--- src/rtl/bcd_to_bin_seq_if.sv ---
// bcd_to_bin_seq_if: start/busy/done handshake and data bus for the BCD-to-binary converter
//   master: drives start, bcd_in; observes busy, done, data_out, overflow, error
//   slave : the converter side
interface bcd_to_bin_seq_if;
    logic        start;
    logic [11:0] bcd_in;
    logic        busy;
    logic        done;
    logic [7:0]  data_out;
    logic        overflow;
    logic        error;
    modport master (output start, bcd_in, input busy, done, data_out, overflow, error);
    modport slave  (input start, bcd_in, output busy, done, data_out, overflow, error);
endinterface

--- src/rtl/bcd_to_bin_seq.sv ---
// bcd_to_bin_seq: iterative reverse double-dabble, 3-digit packed BCD to 8-bit binary
//   clock    : system clock, rising edge
//   reset    : synchronous active-high reset
//   bus      : start/bcd_in in; busy/done/data_out/overflow/error out
//   SATURATE : 1 -> values above 255 give 8'hFF, 0 -> low 8 bits
module bcd_to_bin_seq #(
    parameter bit SATURATE = 1'b1
) (
    input logic              clock,
    input logic              reset,
    bcd_to_bin_seq_if.slave  bus
);
    localparam logic [1:0] IDLE  = 2'd0;
    localparam logic [1:0] CHECK = 2'd1;
    localparam logic [1:0] SHIFT = 2'd2;
    localparam logic [1:0] DONE  = 2'd3;

    logic [1:0]  r_state;
    logic [21:0] r_s;
    logic [3:0]  r_cnt;
    logic [7:0]  r_data_out;
    logic        r_overflow;
    logic        r_error;

    logic [21:0] w_shift;
    logic [21:0] w_next_s;
    logic        w_bad;
    logic        w_accept;
    logic [9:0]  w_res;
    logic        w_ovf;

    function automatic logic [3:0] fix(input logic [3:0] d);
        return (d >= 4'd8) ? d - 4'd3 : d;
    endfunction

    // Undo the x2 of the digit below: a digit that received a carried-in bit is >= 8
    assign w_shift  = r_s >> 1;
    assign w_next_s = {fix(w_shift[21:18]), fix(w_shift[17:14]), fix(w_shift[13:10]), w_shift[9:0]};
    assign w_bad    = (r_s[21:18] > 4'd9) || (r_s[17:14] > 4'd9) || (r_s[13:10] > 4'd9);
    assign w_accept = bus.start && (r_state == IDLE || r_state == DONE);
    assign w_res    = w_next_s[9:0];
    assign w_ovf    = w_res > 10'd255;

    always_ff @(posedge clock) begin
        if (reset) begin
            r_state    <= IDLE;
            r_s        <= '0;
            r_cnt      <= '0;
            r_data_out <= '0;
            r_overflow <= 1'b0;
            r_error    <= 1'b0;
        end else begin
            case (r_state)
                CHECK: begin
                    r_state <= w_bad ? DONE : SHIFT;
                    if (w_bad) begin
                        r_error    <= 1'b1;
                        r_overflow <= 1'b0;
                        r_data_out <= 8'h00;
                    end
                end
                SHIFT: begin
                    r_s   <= w_next_s;
                    r_cnt <= r_cnt + 4'd1;
                    if (r_cnt == 4'd9) begin
                        r_state    <= DONE;
                        r_error    <= 1'b0;
                        r_overflow <= w_ovf;
                        r_data_out <= (w_ovf && SATURATE) ? 8'hFF : w_res[7:0];
                    end
                end
                default: begin
                    r_state <= w_accept ? CHECK : IDLE;
                    if (w_accept) begin
                        r_s   <= {bus.bcd_in, 10'b0};
                        r_cnt <= '0;
                    end
                end
            endcase
        end
    end

    assign bus.busy     = (r_state == CHECK) || (r_state == SHIFT);
    assign bus.done     = (r_state == DONE);
    assign bus.data_out = r_data_out;
    assign bus.overflow = r_overflow;
    assign bus.error    = r_error;
endmodule

--- src/flat_wrapper.sv ---
// flat-port wrapper written by rule: the top's interface ports become plain ports
module bcd_to_bin_seq_flat 
#(
    parameter bit SATURATE = 1'b1
)
  (clock, reset, bus_start, bus_bcd_in, bus_busy, bus_done, bus_data_out, bus_overflow, bus_error);
  bcd_to_bin_seq_if bus_i ();
  input logic clock;
  input logic reset;
  input wire logic [$bits(bus_i.start)-1:0] bus_start;
  input wire logic [$bits(bus_i.bcd_in)-1:0] bus_bcd_in;
  output wire logic [$bits(bus_i.busy)-1:0] bus_busy;
  output wire logic [$bits(bus_i.done)-1:0] bus_done;
  output wire logic [$bits(bus_i.data_out)-1:0] bus_data_out;
  output wire logic [$bits(bus_i.overflow)-1:0] bus_overflow;
  output wire logic [$bits(bus_i.error)-1:0] bus_error;
  assign bus_i.start = bus_start;
  assign bus_i.bcd_in = bus_bcd_in;
  assign bus_busy = bus_i.busy;
  assign bus_done = bus_i.done;
  assign bus_data_out = bus_i.data_out;
  assign bus_overflow = bus_i.overflow;
  assign bus_error = bus_i.error;
  bcd_to_bin_seq #(.SATURATE(SATURATE)) u_core (.clock(clock), .reset(reset), .bus(bus_i));
endmodule
--- config.mk ---
export PLATFORM = asap7
export DESIGN_NAME = bcd_to_bin_seq_flat
export DESIGN_NICKNAME = d
export VERILOG_FILES = /design/src/rtl/bcd_to_bin_seq_if.sv /design/src/rtl/bcd_to_bin_seq.sv /design/src/flat_wrapper.sv
export SDC_FILE = /design/constraint.sdc
export NUM_CORES = 1
export LEC_CHECK = 0
export ABC_AREA = 1
export BUFFER_PORTS_ARGS = -buffer_cell BUFx4_ASAP7_75t_R
export CELL_PAD_IN_SITES_DETAIL_PLACEMENT = 2
export CELL_PAD_IN_SITES_GLOBAL_PLACEMENT = 2
export CORE_UTILIZATION = 35
export CORNER = TC
export CTS_CLUSTER_SIZE = 20
export DETAILED_ROUTE_END_ITERATION = 10
export MAX_ROUTING_LAYER = M5
export PLACE_DENSITY_LB_ADDON = 0.3
export SKIP_CTS_REPAIR_TIMING = 1
export SKIP_LAST_GASP = 1
export SLEW_MARGIN = 40
export SYNTH_ARGS = -nofsm -noshare
export SYNTH_HDL_FRONTEND = slang
export SYNTH_SLANG_ARGS = --single-unit
--- constraint.sdc ---
# times in ps, capacitances in fF
create_clock -name clock -period 385 [get_ports clock]
set_input_delay 38.5 -clock clock [delete_from_list [all_inputs] [get_ports clock]]
set_output_delay 38.5 -clock clock [all_outputs]
set_load 1 [all_outputs]
==> results.md <==
* Outcome: finished clean
* Final-report hold violation count at 0
* CP Class: reg2reg
* Final Util at 40.5%
* Die Span X at 11.6 um
* Clk slew on worst S/H paths at 40 ps
* RSZ-0062 raised after global routing: false
* WP data arrival at 353 ps
* Initial drt markers at 14
* Synthesis-stage register bit count at 37
* Setup TNS at 0 ps
* Hold Crit Class: in2reg
* Overall power at 0.499 mW
* Cell Area, Synth at 32.5 um^2
* Number of library cell types mapped by synthesis at 26
* Tmin final at 311 ps
* Setup crit start kind: register
* Grt total ovfl at 0
* Achievable frequency at 3220 MHz
* Initial Utilization at 35.8%
* Max VDD drop at 0.00252 V
* Sequential area share after synthesis at 33.2%
* Slew @ Worst Pin at 131 ps
* Critical Path RT at 427 ps
* Residual DRC count at 0
* Mapped Cells at 259
* TritonCTS buffer count at 5
* Vias per cell at 5.91
* DP HPWL at 456 um
* Die area at 135 um^2
* Overall global routing resource usage at 7.44%
* Die height at 11.6 um
* Final wirelength at 593 um
* Non-Filler Instances at 350
* Worst-Skew Late Latency at 56 ps
* Top Ports at 27
* Final setup viols at 0
* Core area at 90.8 um^2
* Pwr Density at 13,600 mW/mm^2
* Synth Net Count at 274
* Drt pass-1 iters at 2
* N_diodes at 0
* Max_cap viols at 0
* Slew Viols, Final at 0
* Worst Clk Skew at 5.46 ps
* P&R area growth vs syn at 13.1%
* Clk root buf: BUFx2
* Ratio of final minimum period to clock period at 80.8%
* CTS Sinks at 37
* Max FO, Critical Path at 15
* Htree depth at 2
* Rows at 35
* Max_slew headroom at 59.1%
* Fin nets at 294
* Vias post-DR at 2,069
* TritonCTS clock tree: done
* Number of port buffers at 26
* Hold_ws at 3.54 ps
* First-pass GRT wire length at 993 um
* Layout cell share with drive strength beyond 1 at 22.1%
* Dpl cells at 342
* Synth Area per Inst at 0.126 um^2
* DRT antenna net count at 0
* Number of synthesis warnings at 1
* Crit. End Element: register
* Pleak at 30.9 nW
* Drt wl/cell at 1.69 um
* Largest net degree at the start of global routing at 35
* Routability cong. at 0.511
* Vias in the first global route at 2,187
* Clk buf depth at 2
==> cells by family (layout without fill, tap and decap cells) <==
group                     Yosys count  count (layout)  share of synthesized area, %
DFF                                37              37                          33.2
buffers and inverters              54              75                          10.7
AOI/OAI and AO/OA                  85              85                          29.8
and+or+nand+nor                    77              77                          23.3
xor gates and xnor gates            6               6                          2.96
==> power by group <==
group / switching, mW / leakage, nW / internal [mW]
logic: 0.156 / 21.4 / 0.0787
registers: 0.0303 / 8.20 / 0.146
clock network: 0.0454 / 1.26 / 0.0417
==> cell usage after synthesis <==
cell      count  share of area (%)
NOR2x2        1               0.45
NAND2x1      42                 11
DFFHQNx1     37                 33
INVx1        34                4.6
BUFx2         8                1.8
NAND3x1       9                4.4
AOI211x1      3                1.6
OA21x2        9                2.8
AND2x2        3               0.81
AO21x1       12                3.2
NOR2x1       17                4.6
BUFx3         3               0.81
AOI22x1       1               0.45
OAI22x1       2               0.90
BUFx12f       1               0.81
AND3x1        2               0.54
AOI21x1      40                 14
OAI21x1      18                6.5
INVx3         1               0.22
XNOR2x2       1               0.49
BUFx6f        4                1.8
AND4x1        1               0.31
INVx2         1               0.18
NAND2x2       2               0.90
XOR2x2        5                2.5
INVx4         2               0.54
==> path summary, 6_finish.rpt <==
| check | slack [ps] | depth (start not counted) | end | startpoint |
|---|---|---|---|---|
| worst max-delay path | 74 | 6 | u_core.r_cnt[3] | u_core.r_state[1] |
| worst min-delay path | 4 | 3 | u_core.r_s[21] | bus_bcd_in[11] |
| worst max register to register | 74 | 6 | u_core.r_cnt[3] | u_core.r_state[1] |
| worst min register to register | 62 | 3 | u_core.bus.error | u_core.bus.error |
==> stage by stage <==
step	setup slack, ps	cell area (um^2)
2_1_floorplan	141	32.5
3_3_place_gp	85.9	35.8
3_5_place_dp	79.7	35.8
4_1_cts	69.4	36.8
5_1_grt	59.4	36.8
6_report	74.0	36.8
==> per-layer routing <==
metal,up-vias,GRT usage [%],wire [um]
M1,866,-,-
M2,1145,12.2,255
M3,46,12.5,310
M4,12,1.54,16
M5,0,1.22,11
M6,0,-,0
M7,-,-,0
==> layout make-up <==
class                   count  area, um^2
inverters                  38        1.79
clock buffers               6       0.802
flip-flops and latches     37        10.8
repair buffers             29        2.92
multi-input cells         168        18.2
well taps                  70        2.04
clock inverters             2       0.175
fillers                   565        54.1
==> cells in the final DEF (no fill, tap or decap), types with 9 or more instances in the layout <==
cell type	n
DFFHQNx1	37
OAI21x1	18
NAND2x1	42
OA21x2	9
BUFx4	26
INVx1	34
AO21x1	12
NOR2x1	17
AOI21x1	40
NAND3x1	9
==> worst max-delay path: stages, from the launching register on <==
cell      delay (ps)
DFFHQNx1          91
INVx4             22
NOR2x1            27
AO21x1            75
BUFx3             50
NAND2x1           15
AOI21x1           13
==> flip-flops by register name, indices dropped and copies added, names as in the netlist <==
name and cells:
u_core.bus.error 1, u_core.bus.overflow 1, u_core.bus.data_out 8, u_core.r_cnt 4
u_core.r_s 21, u_core.r_state 2
Power figures use the tool's default switching activity.
